==> config.mk <==
export PLATFORM = ihp-sg13g2
export DESIGN_NAME = duty_cycle_selector
export DESIGN_NICKNAME = d
export VERILOG_FILES = /design/src/rtl/pwm_ctrl_pkg.sv /design/src/rtl/button_debouncer.sv /design/src/rtl/duty_cycle_selector.sv
export SDC_FILE = /design/constraint.sdc
export NUM_CORES = 1
export LEC_CHECK = 0
export BUFFER_PORTS_ARGS = -buffer_cell sg13g2_buf_2
export CORE_AREA = 18 18 81 84
export CTS_CLUSTER_DIAMETER = 50
export DETAILED_ROUTE_END_ITERATION = 10
export DIE_AREA = 0 0 99 102
export PLACE_DENSITY_LB_ADDON = 0.2
export SYNTH_ARGS = -nofsm -noshare
export SYNTH_HDL_FRONTEND = slang
export SYNTH_HIERARCHICAL = 1
export SYNTH_SLANG_ARGS = --single-unit
export TNS_END_PERCENT = 5
==> constraint.sdc <==
create_clock -name clk -period 1.6 [get_ports clk]
set_clock_uncertainty 0.15 [all_clocks]
set_input_delay 0 -clock clk [delete_from_list [all_inputs] [get_ports clk]]
set_output_delay 0 -clock clk [all_outputs]
set_load 0.02 [all_outputs]
==> src/rtl/pwm_ctrl_pkg.sv <==
// Shared types and constants for the PWM control path: debounce FSM states,
// duty level limits and the PWM period that the duty selector must track.
package pwm_ctrl_pkg;

    typedef enum logic [1:0] {
        IDLE,
        PRESS_WAIT,
        PRESSED,
        RELEASE_WAIT
    } debounce_state_t;

    localparam logic [1:0] DUTY_MAX   = 2'd3;
    localparam logic [1:0] DUTY_MIN   = 2'd0;
    localparam int         PWM_PERIOD = 8;

    // Saturating level step; simultaneous up and down presses cancel out.
    function automatic logic [1:0] step_level(input logic [1:0] level,
                                              input logic       up,
                                              input logic       down);
        logic [1:0] next_level;
        next_level = level;
        if (up && !down && level != DUTY_MAX) begin
            next_level = level + 2'd1;
        end else if (down && !up && level != DUTY_MIN) begin
            next_level = level - 2'd1;
        end
        return next_level;
    endfunction

endpackage : pwm_ctrl_pkg

==> src/rtl/button_debouncer.sv <==
// Two-flop synchroniser plus press/release debounce FSM for one raw button.
// Emits a single-cycle press strobe per accepted press; holding never repeats.
module button_debouncer
    import pwm_ctrl_pkg::*;
#(
    parameter int DEBOUNCE_CYCLES = 4
) (
    input  logic clk,
    input  logic reset,
    input  logic btn_raw,
    output logic press
);

    localparam int              CNT_W    = (DEBOUNCE_CYCLES > 1) ? $clog2(DEBOUNCE_CYCLES) : 1;
    localparam logic [CNT_W-1:0] CNT_LAST = CNT_W'(DEBOUNCE_CYCLES - 1);

    logic [1:0]       sync_q, sync_d;
    logic             btn_sync;
    debounce_state_t  state_q, state_d;
    logic [CNT_W-1:0] cnt_q, cnt_d;

    assign sync_d   = {sync_q[0], btn_raw};
    assign btn_sync = sync_q[1];

    // NOTE: sequential state uses non-blocking assignments so every flop
    // samples the pre-edge value of its neighbours, like real hardware.
    always_ff @(posedge clk or posedge reset) begin
        if (reset) begin
            sync_q  <= 2'b00;
            state_q <= IDLE;
            cnt_q   <= '0;
        end else begin
            sync_q  <= sync_d;
            state_q <= state_d;
            cnt_q   <= cnt_d;
        end
    end

    // NOTE: every output of this block gets a default first, so no path
    // through the case can leave a signal unassigned and infer a latch.
    always_comb begin
        state_d = state_q;
        cnt_d   = cnt_q;
        press   = 1'b0;
        unique case (state_q)
            IDLE: begin
                if (btn_sync) begin
                    state_d = PRESS_WAIT;
                    cnt_d   = '0;
                end
            end
            PRESS_WAIT: begin
                if (!btn_sync) begin
                    state_d = IDLE;
                end else if (cnt_q == CNT_LAST) begin
                    state_d = PRESSED;
                    press   = 1'b1;
                end else begin
                    cnt_d = cnt_q + 1'b1;
                end
            end
            PRESSED: begin
                if (!btn_sync) begin
                    state_d = RELEASE_WAIT;
                    cnt_d   = '0;
                end
            end
            RELEASE_WAIT: begin
                // A bounce back high during release returns silently to PRESSED.
                if (btn_sync) begin
                    state_d = PRESSED;
                end else if (cnt_q == CNT_LAST) begin
                    state_d = IDLE;
                end else begin
                    cnt_d = cnt_q + 1'b1;
                end
            end
            default: begin
                state_d = IDLE;
                cnt_d   = '0;
            end
        endcase
    end

endmodule : button_debouncer

==> src/rtl/duty_cycle_selector.sv <==
// Turns debounced up/down presses into a saturating 2-bit duty level that is
// committed only at a PWM period boundary, so the comparator never sees a mid-period change.
module duty_cycle_selector
    import pwm_ctrl_pkg::*;
#(
    parameter int DEBOUNCE_CYCLES = 4,
    parameter int PERIOD          = PWM_PERIOD
) (
    input  logic       clk,
    input  logic       reset,
    input  logic       btn_up,
    input  logic       btn_down,
    output logic [1:0] duty_cycle,
    output logic       duty_update
);

    localparam int              PH_W    = (PERIOD > 1) ? $clog2(PERIOD) : 1;
    localparam logic [PH_W-1:0] PH_LAST = PH_W'(PERIOD - 1);

    logic            up_press;
    logic            down_press;
    logic [1:0]      pending_q, pending_d;
    logic [PH_W-1:0] phase_q, phase_d;
    logic [1:0]      duty_q, duty_d;
    logic            update_q, update_d;
    logic            commit;

    button_debouncer #(
        .DEBOUNCE_CYCLES (DEBOUNCE_CYCLES)
    ) u_up_debouncer (
        .clk     (clk),
        .reset   (reset),
        .btn_raw (btn_up),
        .press   (up_press)
    );

    button_debouncer #(
        .DEBOUNCE_CYCLES (DEBOUNCE_CYCLES)
    ) u_down_debouncer (
        .clk     (clk),
        .reset   (reset),
        .btn_raw (btn_down),
        .press   (down_press)
    );

    // The phase counter free-runs from reset, staying in lockstep with the PWM counter.
    always_comb begin
        commit    = (phase_q == PH_LAST);
        phase_d   = commit ? '0 : phase_q + 1'b1;
        pending_d = step_level(pending_q, up_press, down_press);
        duty_d    = commit ? pending_q : duty_q;
        update_d  = commit && (pending_q != duty_q);
    end

    always_ff @(posedge clk or posedge reset) begin
        if (reset) begin
            pending_q <= DUTY_MIN;
            phase_q   <= '0;
            duty_q    <= DUTY_MIN;
            update_q  <= 1'b0;
        end else begin
            pending_q <= pending_d;
            phase_q   <= phase_d;
            duty_q    <= duty_d;
            update_q  <= update_d;
        end
    end

    assign duty_cycle  = duty_q;
    assign duty_update = update_q;

endmodule : duty_cycle_selector

# [Word level (Yosys, flattened, before mapping)]
# Index checks and enable logic that the tools add are counted.
[totals] register_bits=20 inputBits=4 out_inout_bits=3 word_cells=88
[classes] n_addsub=5 n_eq_ne=23 muxes=35 n_reduce_logical=15
[op_table] operator="2-bit two-way mux" n=24
[op_table] operator="2-bit case mux with 4 select lines" n=4
[op_table] operator="4-bit AND reduction" n=4
[op_table] operator="2-bit == test, second input constant" n=6
[op_table] operator="2-bit != test, second input constant" n=5
[op_table] operator="2-bit by 1-bit != test with 1-bit output, second input constant" n=4
[op_table] operator="2-bit by 1-bit adder with 2-bit output, second input constant" n=3
[op_table] operator="1-bit two-way mux" n=6
[op_table] operator="3-bit by 1-bit != test with 1-bit output, second input constant" n=2
[op_table] operator="3-bit != test, second input constant" n=2
[op_table] operator="1-bit logical AND" n=5
[op_table] operator="2-bit by 1-bit == test with 1-bit output, second input constant" n=2
[op_table] operator="2-bit logical NOT" n=2
[op_table] operator="2-bit nonzero test" n=2
[op_table] operator="3-bit by 1-bit adder with 3-bit output, second input constant" n=1
[op_table] operator="3-bit == test, second input constant" n=1
[op_table] operator="3-bit two-way mux" n=1
[op_table] operator="1-bit logical NOT" n=2
[op_table] operator="2-bit != test" n=1
[op_table] operator="2-bit by 1-bit subtractor with 2-bit output, second input constant" n=1

# [Logic depth before layout (Yosys ltp)]
# Gate-level depths: netlist of run 1.
[depth] word_depth=9 ltp_mapped=5 depth_no_buf=5

# [Modules after synthesis]
# The synthesis of run 1 kept the hierarchy.
[modules_own_cells] mod="button_debouncer" n_inst=2 cells_per_inst=22 area_per_inst_um2=430.0 seq_area_each_um2=293.9
[modules_own_cells] mod="duty_cycle_selector" n_inst=1 cells_per_inst=28 area_per_inst_um2=607.8 seq_area_each_um2=391.9

# [Worst setup path after synthesis of run 1]
# OpenSTA, ideal clock, no wires.
[synth_timing] path_kind="flip-flop to flip-flop" startpoint="reg u_down_debouncer.cnt_q[0]" endpoint="reg pending_q[0]" setup_ns=0.138 arrival_time_ns=0.791 t_required_ns=1.312 slack_ns=0.521 stages_incl_launch_ff=6 n_path_buf=0 period_less_slack_ns=1.079 path_cell_list="dfrbpq_1 > nand3_1 > nor3_1 > nor2b_1 > nor3_1 > a221oi_1"
[synth_between] elab_chain_cells=8 word_cells_on_any_way=11 classes_between="1 x eq/ne; 4 x mux; 6 x reduce/logical"
[synth_rtl] element="start, declared" line="button_debouncer.sv:20" source="logic [CNT_W-1:0] cnt_q, cnt_d;"
[synth_rtl] element="start signal, assigned" line="button_debouncer.sv:35" source="cnt_q <= cnt_d;"
[synth_rtl] element="2-bit == test *" line="button_debouncer.sv:55" source="end else if (cnt_q == CNT_LAST) begin"
[synth_rtl] element="1-bit two-way mux *" line="button_debouncer.sv:55"
[synth_rtl] element="1-bit two-way mux *" line="button_debouncer.sv:53" source="if (!btn_sync) begin"
[synth_rtl] element="1-bit two-way mux *" line="button_debouncer.sv:45" source="unique case (state_q)"
[synth_rtl] element="via down_press" line="duty_cycle_selector.sv:21" source="logic down_press;"
[synth_rtl] element="1-bit logical NOT" line="pwm_ctrl_pkg.sv:22" source="if (up && !down && level != DUTY_MAX) begin"
[synth_rtl] element="1-bit logical AND (2 in a row)" line="pwm_ctrl_pkg.sv:22"
[synth_rtl] element="2-bit two-way mux or 2-bit nonzero test (tied branches)"
[synth_rtl] element="end signal, assigned" line="duty_cycle_selector.sv:62" source="pending_q <= pending_d;"
[synth_rtl] element="end, declared" line="duty_cycle_selector.sv:22" source="logic [1:0] pending_q, pending_d;"
# The timed path passes the listed nets; every way through them passes the cells marked *.
# A chain may end at the register's enable or synchronous reset.

# [Worst setup path in the final report of run 1]
[layout_timing] startpoint="reg u_down_debouncer.cnt_q[1]" endpoint="reg pending_q[0]"
# The elaborated chain is that of the path after synthesis.

==> impl_metrics.sql, run 1 <==
INSERT INTO impl_metrics (metric_group, metric, value, unit) VALUES
('run_status', 'status', 'complete, but fails checks', ''),
('run_status', 'violations', 'hold timing', ''),
('global_route', 'gr-usage-metal3', '5.17', '%'),
('logic_synthesis', 'average_size_of_a_mapped_cell', '20.4', 'µm²'),
('die', 'chip_height', '102', 'µm'),
('layout', 'antenna_cells', '0', ''),
('cts', 'tritoncts.num_buffers', '5', ''),
('die', 'die-area', '0.0101', 'mm²'),
('drt', 'via_count', '499', ''),
('logic_synthesis', 'synth_simple_gate_area_share', '11.6', '%'),
('power_and_ir_drop', 'power.total', '0.00125', 'W'),
('cts', 'cts.clk_slew.worst_paths', '0.06', 'ns'),
('logic_synthesis', 'synth.net_count', '76', ''),
('drt', 'postRouteAntennaNets', '0', ''),
('layout', 'layout.nets', '91', ''),
('global_route', 'antenna_found_initial', '0', ''),
('logic_synthesis', 'ys.warnings.count', '5', ''),
('critical_path', 'end_kind', 'flip-flop', ''),
('global_route', 'globalRouteOverflowTotal', '0', ''),
('drt', 'route.detailed.vias_per_inst', '5.87', ''),
('die', 'num_rows', '17', ''),
('cts', 'cts_num_sinks', '20', ''),
('die', 'pin_count', '7', ''),
('power_and_ir_drop', 'power_leakage', '159', 'nW'),
('sta', 'fanout_violations', '0', ''),
('place', 'gpl_wtd_cong', '0.471', ''),
('logic_synthesis', 'synthMostInstantiatedCell', 'sg13g2_dfrbpq_1', ''),
('power_and_ir_drop', 'power.ir.vdd_worst', '8130', 'µV'),
('logic_synthesis', 'synth_top_area_share', '66.7', '%'),
('sta', 'fin_worst_hold_slack', '-0.00115', 'ns'),
('critical_path', 'rr_worst_depth', '5', ''),
('logic_synthesis', 'flip_flop_cell_with_the_highest_count_after_synthesis', 'sg13g2_dfrbpq_1', ''),
('layout', 'filler_cell_count', '243', ''),
('logic_synthesis', 'synth_comb_area_leader', 'simple AND/OR/NAND/NOR gates', ''),
('logic_synthesis', 'synth_cells', '72', ''),
('drt', 'routed_wl', '1.69', 'mm'),
('sta', 'relSlewSlack', '90.6', '%'),
('logic_synthesis', 'synth-compound-area-share', '9.15', '%'),
('logic_synthesis', 'synthTopCellsByArea', 'sg13g2_dfrbpq_1 (67%), sg13g2_o21ai_1 (5.6%), sg13g2_xnor2_1 (4.9%)', ''),
('logic_synthesis', 'post_synth_instance_area', '0.00147', 'mm²'),
('sta', 'maxClockFrequency', '0.820', 'GHz'),
('sta', 'finalHoldViolCount', '8', ''),
('sta', 'final_slew_violations', '0', ''),
('critical_path', 'startpoint_type', 'flip-flop', ''),
('drt', 'dr.pass1.iters', '2', ''),
('critical_path', 'timing_worst_setup_path_type', 'flip-flop to flip-flop', ''),
('layout', 'area_growth', '9.02', '%'),
('drt', 'avgRoutedWirePerCell', '19.9', 'µm'),
('global_route', 'grt_most_used_layer', 'Metal2', ''),
('critical_path', 'critical_path.max_fanout', '4', ''),
('drt', 'drc_violations_left', '0', ''),
('global_route', 'grt_start_max_net_pins', '9', ''),
('sta', 'worstMarginPinSlew', '0.236', 'ns'),
('cts', 'clkLatencyLatePin', '0.19', 'ns'),
('sta', 'setup_viol', '0', ''),
('logic_synthesis', 'synth_top_area_cell', 'sg13g2_dfrbpq_1', ''),
('cts', 'cts-root-buf', 'sg13g2_buf_2', ''),
('cts', 'h-tree-depth', '2', ''),
('logic_synthesis', 'ys_types', '16', ''),
('global_route', 'globalRouteTotalUtil', '2.95', '%'),
('global_route', 'grt_use_metal4', '0', '%'),
('drt', 'drt-initial-drc-count', '45', ''),
('layout', 'drive_above_1_share', '16.5', '%'),
('global_route', 'vias_in_the_first_global_route', '522', ''),
('place', 'place_hpwl', '1.24', 'mm'),
('critical_path', 'worst_ep_required_time', '1.50', 'ns'),
('sta', 'totalNegativeSetupSlack', '0', 'ns'),
('cts', 'cts_max_path_buffers', '2', ''),
('power_and_ir_drop', 'power_density', '781', 'mW/mm²'),
('logic_synthesis', 'synth_xor_xnor_area_share', '5.93', '%'),
('worst_hold_path', 'worst_hold_path_type', 'input pin to asynchronous set/reset pin', '');
[state kept, by name, indices dropped and copies added, names as in the netlist]
signal,count
u_up_debouncer/cnt_q,2
pending_q,2
phase_q,3
u_down_debouncer/cnt_q,2
u_up_debouncer/sync_q,2
u_down_debouncer/state_q,2
u_down_debouncer/sync_q,2
u_up_debouncer/state_q,2
duty_update,1
duty_cycle,2
[placed cells by master, fill, tap and decap left out]
| cell | instances |
|---|---|
| sg13g2_a21oi_1 | 1 |
| sg13g2_a21oi_2 | 2 |
| sg13g2_a221oi_1 | 1 |
| sg13g2_buf_2 | 11 |
| sg13g2_dfrbpq_1 | 20 |
| sg13g2_dlygate4sd3_1 | 2 |
| sg13g2_inv_1 | 11 |
| sg13g2_mux2_1 | 2 |
| sg13g2_nand2_1 | 6 |
| sg13g2_nand2b_1 | 2 |
| sg13g2_nand3_1 | 3 |
| sg13g2_nor2_1 | 2 |
| sg13g2_nor2b_1 | 3 |
| sg13g2_nor2b_2 | 1 |
| sg13g2_nor3_1 | 3 |
| sg13g2_o21ai_1 | 9 |
| sg13g2_xnor2_1 | 5 |
| sg13g2_xor2_1 | 1 |
[path summary, 6_finish.rpt]
check | startpoint | endpoint | slack (ns)
min in group clk | u_up_debouncer/sync_q[0] | u_up_debouncer/sync_q[1] | 0.05
max in group asynchronous | reset | duty_cycle[0] | 1.20
min | reset | u_down_debouncer/sync_q[0] | -0.001
min reg2reg | u_up_debouncer/sync_q[0] | u_up_debouncer/sync_q[1] | 0.05
max reg2reg | u_down_debouncer/cnt_q[1] | pending_q[0] | 0.38
max | u_down_debouncer/cnt_q[1] | pending_q[0] | 0.38
[worst max-delay path: stages (launching register included)]
cell             delay (ns)
sg13g2_dfrbpq_1        0.21
sg13g2_nand3_1         0.16
sg13g2_nor3_1          0.22
sg13g2_nor2b_1         0.20
sg13g2_nor3_1          0.06
sg13g2_a221oi_1        0.08
[report_power, final]
part | switching [W] | internal, W | total [W]
combinational | 0.0000980 | 0.0000946 | 0.000193
sequential | 0.0000664 | 0.000830 | 0.000897
clock | 0.0000981 | 0.0000621 | 0.000160
total | 0.000263 | 0.000987 | 0.00125
[cells by family (layout without fill, tap and decap cells)]
family / count (synthesis) / count (layout)
flops: 20 / 20
mux: 2 / 2
buf+inv: 11 / 24
compound gates: 13 / 13
simple gates: 20 / 20
xor+xnor: 6 / 6
[stage by stage]
stage	setup slack, ns	hold WS [ns]	utilization [%]	cell area [µm²]	cells
finish	0.380	-0.00115	39.9	1600	85
global placement	0.403	-0.0584	38.0	1520	78
detailed placement	0.392	-0.0585	38.0	1520	78
global route	0.255	0.00567	39.9	1600	85
CTS	0.379	0.00135	39.9	1600	85
floorplan	0.521	-0.118	-	1470	72
[per-layer routing]
layer	share of wire (%)	wire length (µm)
Metal5	0	0
Metal2	51	863
Metal4	0	0
Metal3	49	830
[timing repair]
action	in CTS	in global routing
setup buffers	0	0
hold endpoints to repair	2	0
resized for setup	0	0
hold buffers	2	0
[layout make-up]
class	instances	area (µm²)	share of cell area, %
Timing Repair Buffer	8	87.1	5.44
Clock buffer	5	45.4	2.83
Sequential cell	20	980	61.2
Inverter	11	59.9	3.74
Multi-Input combinational cell	41	428	26.8
Note: power is estimated with default switching activity, not from simulation.
==> inputs of run 2 (changes only) <==
Settings changed: ABC_AREA from default to 1.
Clock period 1.6 ns to 1.18 ns, I/O delays scaled along.
==> run 2 against run 1 <==
Effect of this change:
- total power up 36%
- critical endpoint unchanged
- global-route usage down 0.052 points
- setup slack worse by 0.27 ns
- routed wire length up 5.7%
- combinational power up 38%
- clock-buffer cell count unchanged
- largest power group unchanged
- maximum frequency up 14%
- utilization up 2.4 points
- sequential cell count unchanged
- clock power up 36%
- cell count up 21%
- the flow now finishes without violations
==> impl_metrics.sql, run 2 <==
INSERT INTO impl_metrics (metric_group, metric, value, unit) VALUES
('layout', 'filler_cell_count', '245', ''),
('logic_synthesis', 'synthTopCellsByArea', 'sg13g2_dfrbpq_1 (64%), sg13g2_nand2_1 (8.5%), sg13g2_inv_1 (6.4%)', ''),
('power_and_ir_drop', 'power_density', '1000', 'mW/mm²'),
('power_and_ir_drop', 'power.share.switching', '21.0', '%'),
('flow_run', 'maxCapViolCount', '0', ''),
('place', 'place_hpwl', '1.31', 'mm'),
('global_route', 'grt_pass1_wl', '3.06', 'mm'),
('global_route', 'antenna_found_initial', '0', ''),
('layout', 'layout.nets', '109', ''),
('sta', 'rsz_0062_raised_after_global_routing', 'false', ''),
('logic_synthesis', 'synth_top_area_cell', 'sg13g2_dfrbpq_1', ''),
('drt', 'wl_metal4', '30', 'µm'),
('logic_synthesis', 'seq_total_area_yosys', '64.1', '%'),
('die', 'die-area', '0.0101', 'mm²'),
('global_route', 'globalRouteOverflowTotal', '0', ''),
('logic_synthesis', 'synth-seq-cells', '20', ''),
('die', 'pin_count', '7', ''),
('drt', 'routed_wl', '1.79', 'mm'),
('run_status', 'status', 'completed', ''),
('critical_path', 'path_cells', 'nand3_1 -> inv_1 -> nand2_1 -> nor2_1 -> inv_2 -> nor2_2 -> nand2_1 -> nand2_1 -> nand2_1 -> nand2_1', ''),
('sta', 'fanout_violations', '0', ''),
('global_route', 'grt_start_max_net_pins', '9', ''),
('critical_path', 'startpoint_type', 'flip-flop', ''),
('die', 'design.core.area', '0.00401', 'mm²'),
('layout', 'final_cell_mix', 'sg13g2_inv_1 (17), sg13g2_nand2_1 (17), sg13g2_dfrbpq_1 (17), sg13g2_buf_2 (11)', ''),
('sta', 'setup_viol', '0', ''),
('sta', 'period_minus_slack', '1.07', 'ns'),
('die', 'chip_height', '102', 'µm'),
('drt', 'via_count', '564', ''),
('sta', 'finalHoldViolCount', '0', ''),
('drt', 'metal3_length', '813', 'µm'),
('layout', 'area_growth', '10.8', '%'),
('power_and_ir_drop', 'p_seq_share', '71.6', '%'),
('cts', 'tritoncts.num_buffers', '5', ''),
('power_and_ir_drop', 'cell_internal_power_dissipation', '0.00134', 'W'),
('critical_path', 'worst_ep_required_time', '1.11', 'ns'),
('critical_path', 'critical_path.reg2reg.endpoint', 'pending_q[0]', ''),
('layout', 'final_cells', '103', ''),
('drt', 'drt-metal2-wl', '947', 'µm'),
('drt', 'drc_violations_left', '0', ''),
('critical_path', 'critPathLaunch', 'u_down_debouncer/cnt_q[1]', ''),
('cts', 'cts_max_path_buffers', '2', ''),
('logic_synthesis', 'post_synth_instance_area', '0.00153', 'mm²'),
('power_and_ir_drop', 'comb_power_share', '15.7', '%'),
('drt', 'dr.pass1.iters', '4', ''),
('global_route', 'vias_in_the_first_global_route', '551', ''),
('die', 'nWellTaps', '0', ''),
('global_route', 'globalRouteTotalUtil', '2.90', '%'),
('logic_synthesis', 'average_size_of_a_mapped_cell', '17.4', 'µm²'),
('sta', 'totalNegativeSetupSlack', '0', 'ns'),
('drt', 'highest_routing_layer_actually_used', 'Metal4', ''),
('drt', 'avgRoutedWirePerCell', '17.4', 'µm'),
('drt', 'drt-initial-drc-count', '12', ''),
('logic_synthesis', 'ys_types', '12', ''),
('drt', 'route.detailed.vias_per_inst', '5.48', ''),
('critical_path', 'crit-reg2reg-launch', 'u_down_debouncer/cnt_q[1]', ''),
('sta', 'worstMarginPinSlew', '0.223', 'ns'),
('sta', 'relSlewSlack', '91.1', '%'),
('sta', 'layout_worst_path_cycle_share', '90.6', '%'),
('critical_path', 'crit_path_max_incr_delay', '0.20', 'ns'),
('place', 'gpl_wtd_cong', '0.467', ''),
('critical_path', 'end_kind', 'flip-flop', ''),
('cts', 'cts-root-buf', 'sg13g2_buf_2', ''),
('cts', 'h-tree-depth', '2', ''),
('drt', 'postRouteAntennaNets', '0', ''),
('die', 'initial_core_util', '38.1', '%'),
('logic_synthesis', 'flip_flop_cell_with_the_highest_count_after_synthesis', 'sg13g2_dfrbpq_1', ''),
('critical_path', 'flop_to_flop_setup_slack', '0.11', 'ns'),
('logic_synthesis', 'synth_cells', '88', ''),
('critical_path', 'worst_ep_arrival_time', '0.99', 'ns'),
('layout', 'top_register', 'phase_q', ''),
('layout', 'antenna_cells', '0', ''),
('sta', 'final_slew_violations', '0', ''),
('logic_synthesis', 'synthTopCellsByCount', 'sg13g2_dfrbpq_1 (20), sg13g2_inv_1 (18), sg13g2_nand2_1 (18), sg13g2_nor2_1 (6)', ''),
('die', 'die_width', '99', 'µm'),
('critical_path', 'critical_path_s_most_frequent_cell', 'sg13g2_nand2_1', ''),
('cts', 'cts_tree', 'built', ''),
('layout', 'largest_register_ff_count', '3', ''),
('power_and_ir_drop', 'power.switching', '0.000357', 'W'),
('worst_hold_path', 'worst_hold_path_type', 'input pin to asynchronous set/reset pin', ''),
('place', 'place.detailed.instances', '94', ''),
('critical_path', 'crit_slowest_cell', 'sg13g2_dfrbpq_1', ''),
('power_and_ir_drop', 'clock_power_share', '12.8', '%'),
('logic_synthesis', 'synth_top_area_share', '64.1', '%'),
('sta', 'maxClockFrequency', '0.936', 'GHz'),
('critical_path', 'rr_worst_depth', '10', ''),
('power_and_ir_drop', 'power_leakage', '152', 'nW'),
('cts', 'cts_num_sinks', '20', ''),
('logic_synthesis', 'synth.net_count', '92', ''),
('cts', 'cts.clk_slew.worst_paths', '0.06', 'ns'),
('layout', 'drive_above_1_share', '19.4', '%'),
('critical_path', 'critical_path.max_fanout', '3', ''),
('cts', 'clkLatencyLatePin', '0.19', 'ns'),
('logic_synthesis', 'synthMostInstantiatedCell', 'sg13g2_dfrbpq_1', ''),
('power_and_ir_drop', 'power.ir.vdd_worst', '13900', 'µV'),
('die', 'num_rows', '17', ''),
('place', 'portBuffers', '6', ''),
('critical_path', 'timing_worst_setup_path_type', 'flip-flop to flip-flop', ''),
('logic_synthesis', 'ys.warnings.count', '5', '');
## run 2: cell types whose count changed in the layout (fill, tap and decap cells not counted), moves of 4 or more
cell,change
sg13g2_o21ai_1,-4
sg13g2_a21oi_1,+4
sg13g2_inv_1,+6
sg13g2_nand2_1,+11
## run 2: power groups by stage
stage | combinational (W) | sequential [W] | clock, W
after global routing | 0.000310 | 0.00123 | 0.000250
after floorplan | 0.000198 | 0.00121 | 0
after CTS | 0.000263 | 0.00121 | 0.000229
final | 0.000267 | 0.00122 | 0.000217
after global placement | 0.000251 | 0.00122 | 0
after detailed placement | 0.000258 | 0.00122 | 0
## run 2: critical path: cells and delay by family, from the launching register on
| family | cells | cell delay [ns] |
|---|---|---|
| DFF | 1 | 0.20 |
| buffers and inverters | 2 | 0.11 |
| and+or+nand+nor | 8 | 0.50 |
## run 2: cell type report
type	count	area (µm²)	area share, %
multi-input cells	50	463	27.3
flip-flops and latches	20	985	58.1
repair buffers	10	102	6.00
inverters	18	99.8	5.89
clock buffers	5	45.4	2.68
## run 2: how the worst max path moves through the flow
stage | endpoint | cells past startpoint
6_report | pending_q[0] | 10
5_1_grt | pending_q[0] | 10
4_1_cts | pending_q[0] | 10
3_5_place_dp | pending_q[0] | 10
3_3_place_gp | pending_q[0] | 10
2_1_floorplan | pending_q[0] | 10
## run 2: what timing repair did
action,4_1_cts,5_1_grt
setup buffers,0,2
setup endpoints to repair,0,2
endpoints found under the hold margin,2,0
hold buffers,2,0
gates resized for setup,0,7
## run 2: per-stage QoR
stage	cell area [µm²]	hold slack [ns]	setup slack, ns	total power (W)	util [%]
finish	1690	0.00420	0.111	0.00170	42.3
global route	1690	0.0122	0.000387	0.00179	42.3
CTS	1660	0.00886	0.0316	0.00170	41.4
detailed placement	1580	-0.0588	0.0498	0.00148	39.5
global placement	1580	-0.0593	0.0821	0.00147	39.5
floorplan	1530	-0.118	0.148	0.00141	-
## run 2: layer usage
layer	vias to the layer above	GRT usage (%)
Metal2	240	6.91
Metal4	0	0
Metal1	314	-
Metal5	-	0
Metal3	10	4.87
## run 2: cell families (layout without fill, tap and decap cells)
family | count (synthesis) | after routing | share of synthesized area [%]
compound gates | 10 | 10 | 5.93
xor+xnor | 7 | 7 | 6.64
buf+inv | 18 | 33 | 6.41
flops | 20 | 20 | 64.1
simple gates | 33 | 33 | 17.0
==> inputs of run 3 (changes only) <==
Settings changed: RECOVER_POWER from default to 50.
==> run 3 against run 2 <==
Effect of this change:
- critical endpoint unchanged
- sequential power about the same
- cell count unchanged
- first-iteration DRC count did not move
- sequential cell count unchanged
- combinational power about the same
- sequential share of layout area increased by 0.062 points
==> impl_metrics.sql, run 3 (synthesized netlist as in run 2, its figures left out) <==
INSERT INTO impl_metrics (metric_group, metric, value, unit) VALUES
('run_status', 'status', 'completed', ''),
('layout', 'antenna_cells', '0', ''),
('worst_hold_path', 'worst_hold_path_type', 'input pin to asynchronous set/reset pin', ''),
('sta', 'fanout_violations', '0', ''),
('place', 'post_place_worst_slack', '0.0498', 'ns'),
('drt', 'avgRoutedWirePerCell', '17.4', 'µm'),
('layout', 'final_cell_mix', 'sg13g2_inv_1 (17), sg13g2_nand2_1 (17), sg13g2_dfrbpq_1 (17), sg13g2_buf_2 (10)', ''),
('place', 'place.detailed.instances', '94', ''),
('layout', 'layout.nets', '109', ''),
('die', 'pin_count', '7', ''),
('critical_path', 'critical_path_s_most_frequent_cell', 'sg13g2_nand2_1', ''),
('global_route', 'globalRouteOverflowTotal', '0', ''),
('cts', 'cts-root-buf', 'sg13g2_buf_2', ''),
('critical_path', 'worst_ep_required_time', '1.11', 'ns'),
('die', 'die-area', '0.0101', 'mm²'),
('die', 'nWellTaps', '0', ''),
('drt', 'route.detailed.vias_per_inst', '5.48', ''),
('critical_path', 'timing_worst_setup_path_type', 'flip-flop to flip-flop', ''),
('layout', 'multiInputGateArea', '463', 'µm²'),
('die', 'die_width', '99', 'µm'),
('sta', 'totalNegativeSetupSlack', '0', 'ns'),
('critical_path', 'path_cells', 'nand3_1 -> inv_1 -> nand2_1 -> nor2_1 -> inv_2 -> nor2_2 -> nand2_1 -> nand2_1 -> nand2_1 -> nand2_1', ''),
('global_route', 'globalRouteTotalUtil', '2.90', '%'),
('power_and_ir_drop', 'comb_power_share', '15.7', '%'),
('die', 'design.core.area', '0.00401', 'mm²'),
('cts', 'cts.clk_slew.worst_paths', '0.06', 'ns'),
('drt', 'drt-metal2-wl', '947', 'µm'),
('sta', 'worstMarginPinSlew', '0.223', 'ns'),
('cts', 'clkLatencyLatePin', '0.19', 'ns'),
('cts', 'cts_num_sinks', '20', ''),
('cts', 'h-tree-depth', '2', ''),
('die', 'initial_core_util', '38.1', '%'),
('global_route', 'grt_start_max_net_pins', '9', ''),
('power_and_ir_drop', 'power.ir.vdd_worst', '13900', 'µV'),
('die', 'num_rows', '17', ''),
('sta', 'final_slew_violations', '0', ''),
('cts', 'tritoncts.num_buffers', '5', ''),
('cts', 'cts_tree', 'built', ''),
('sta', 'final.setup.worst_slack', '0.111', 'ns'),
('power_and_ir_drop', 'cell_internal_power_dissipation', '0.00134', 'W'),
('power_and_ir_drop', 'power_leakage', '152', 'nW'),
('flow_run', 'maxCapViolCount', '0', ''),
('power_and_ir_drop', 'power.switching', '0.000357', 'W'),
('layout', 'area_growth', '10.7', '%'),
('sta', 'rsz_0062_raised_after_global_routing', 'false', ''),
('layout', 'top_register', 'phase_q', ''),
('critical_path', 'worst_ep_arrival_time', '0.99', 'ns'),
('critical_path', 'crit_slowest_cell', 'sg13g2_dfrbpq_1', ''),
('global_route', 'vias_in_the_first_global_route', '551', ''),
('place', 'gpl_wtd_cong', '0.467', ''),
('drt', 'postRouteAntennaNets', '0', ''),
('place', 'portBuffers', '6', ''),
('drt', 'via_count', '564', ''),
('layout', 'seq_area', '985', 'µm²'),
('layout', 'drive_above_1_share', '18.4', '%'),
('die', 'chip_height', '102', 'µm'),
('place', 'place_hpwl', '1.31', 'mm'),
('power_and_ir_drop', 'p_seq_share', '71.6', '%'),
('global_route', 'antenna_found_initial', '0', ''),
('sta', 'fin_worst_hold_slack', '0.0159', 'ns'),
('drt', 'wl_metal4', '30', 'µm'),
('global_route', 'grt_pass1_wl', '3.06', 'mm'),
('critical_path', 'critical_path.max_fanout', '3', ''),
('layout', 'largest_register_ff_count', '3', ''),
('critical_path', 'worstPathBufferInverterCount', '2', ''),
('layout', 'finalCoreUtilization', '42.2', '%'),
('sta', 'layout_worst_path_cycle_share', '90.6', '%'),
('layout', 'filler_cell_count', '244', ''),
('drt', 'metal3_length', '811', 'µm'),
('critical_path', 'startpoint_type', 'flip-flop', ''),
('drt', 'drt-initial-drc-count', '12', ''),
('cts', 'cts_max_path_buffers', '2', ''),
('sta', 'period_minus_slack', '1.07', 'ns'),
('sta', 'maxClockFrequency', '0.936', 'GHz'),
('critical_path', 'worst_path_dominant_cell_family', 'simple AND/OR/NAND/NOR gates', ''),
('sta', 'finalHoldViolCount', '0', ''),
('drt', 'routed_wl', '1.79', 'mm'),
('power_and_ir_drop', 'power_density', '1000', 'mW/mm²'),
('power_and_ir_drop', 'power.share.switching', '21.0', '%'),
('drt', 'dr.pass1.iters', '4', ''),
('critical_path', 'end_kind', 'flip-flop', ''),
('sta', 'setup_viol', '0', ''),
('layout', 'final_cells', '103', ''),
('critical_path', 'crit_path_max_incr_delay', '0.20', 'ns'),
('power_and_ir_drop', 'clock_power_share', '12.8', '%'),
('sta', 'relSlewSlack', '91.1', '%'),
('drt', 'drc_violations_left', '0', '');
[run 3: changes by cell type in the layout (fill, tap and decap cells not counted)]
| cell | previous run | this run |
|---|---|---|
| sg13g2_buf_1 | 2 | 3 |
| sg13g2_buf_2 | 11 | 10 |
[run 3: area by class of cell]
class                   instances  share of cell area [%]
repair buffers                 10                    5.89
flip-flops and latches         20                    58.2
inverters                      18                    5.89
multi-input cells              50                    27.3
clock buffers                   5                    2.68
[run 3: power by group through the flow]
stage,sequential (W),combinational [W],clock [W]
after floorplan,0.00121,0.000198,0
after global placement,0.00122,0.000251,0
after detailed placement,0.00122,0.000258,0
after CTS,0.00121,0.000263,0.000229
after global routing,0.00123,0.000310,0.000250
final,0.00122,0.000266,0.000217
[run 3: what timing repair did]
item,4_1_cts,5_1_grt
setup buffers,0,2
setup endpoints to repair,0,2
hold buffers,2,0
gates resized for setup,0,7
hold endpoints to repair,2,0
[run 3: path summary, 6_finish.rpt]
kind                                                  from                    endpoint  slack [ns]  depth (start not counted)
worst max register to register   u_down_debouncer/cnt_q[1]                pending_q[0]        0.11                         10
worst min register to register  u_down_debouncer/sync_q[0]  u_down_debouncer/sync_q[1]        0.05                          0
min in group clk                u_down_debouncer/sync_q[0]  u_down_debouncer/sync_q[1]        0.05                          0
max in group asynchronous                            reset               duty_cycle[1]        0.78                          2
worst max-delay path             u_down_debouncer/cnt_q[1]                pending_q[0]        0.11                         10
worst min-delay path                                 reset  u_down_debouncer/sync_q[1]        0.02                          2
[run 3: layer usage]
metal   global-route usage, %  share of wire (%)  up-vias
Metal1                      -                  -      314
Metal2                   6.91                 53      240
Metal3                   4.87                 45       10
Metal4                      0                1.7        0
Metal5                      0                  0        -
[run 3: per-stage QoR]
step	power, W	cell area (µm²)
2_1_floorplan	0.00141	1530
3_3_place_gp	0.00147	1580
3_5_place_dp	0.00148	1580
4_1_cts	0.00170	1660
5_1_grt	0.00179	1690
6_report	0.00170	1690
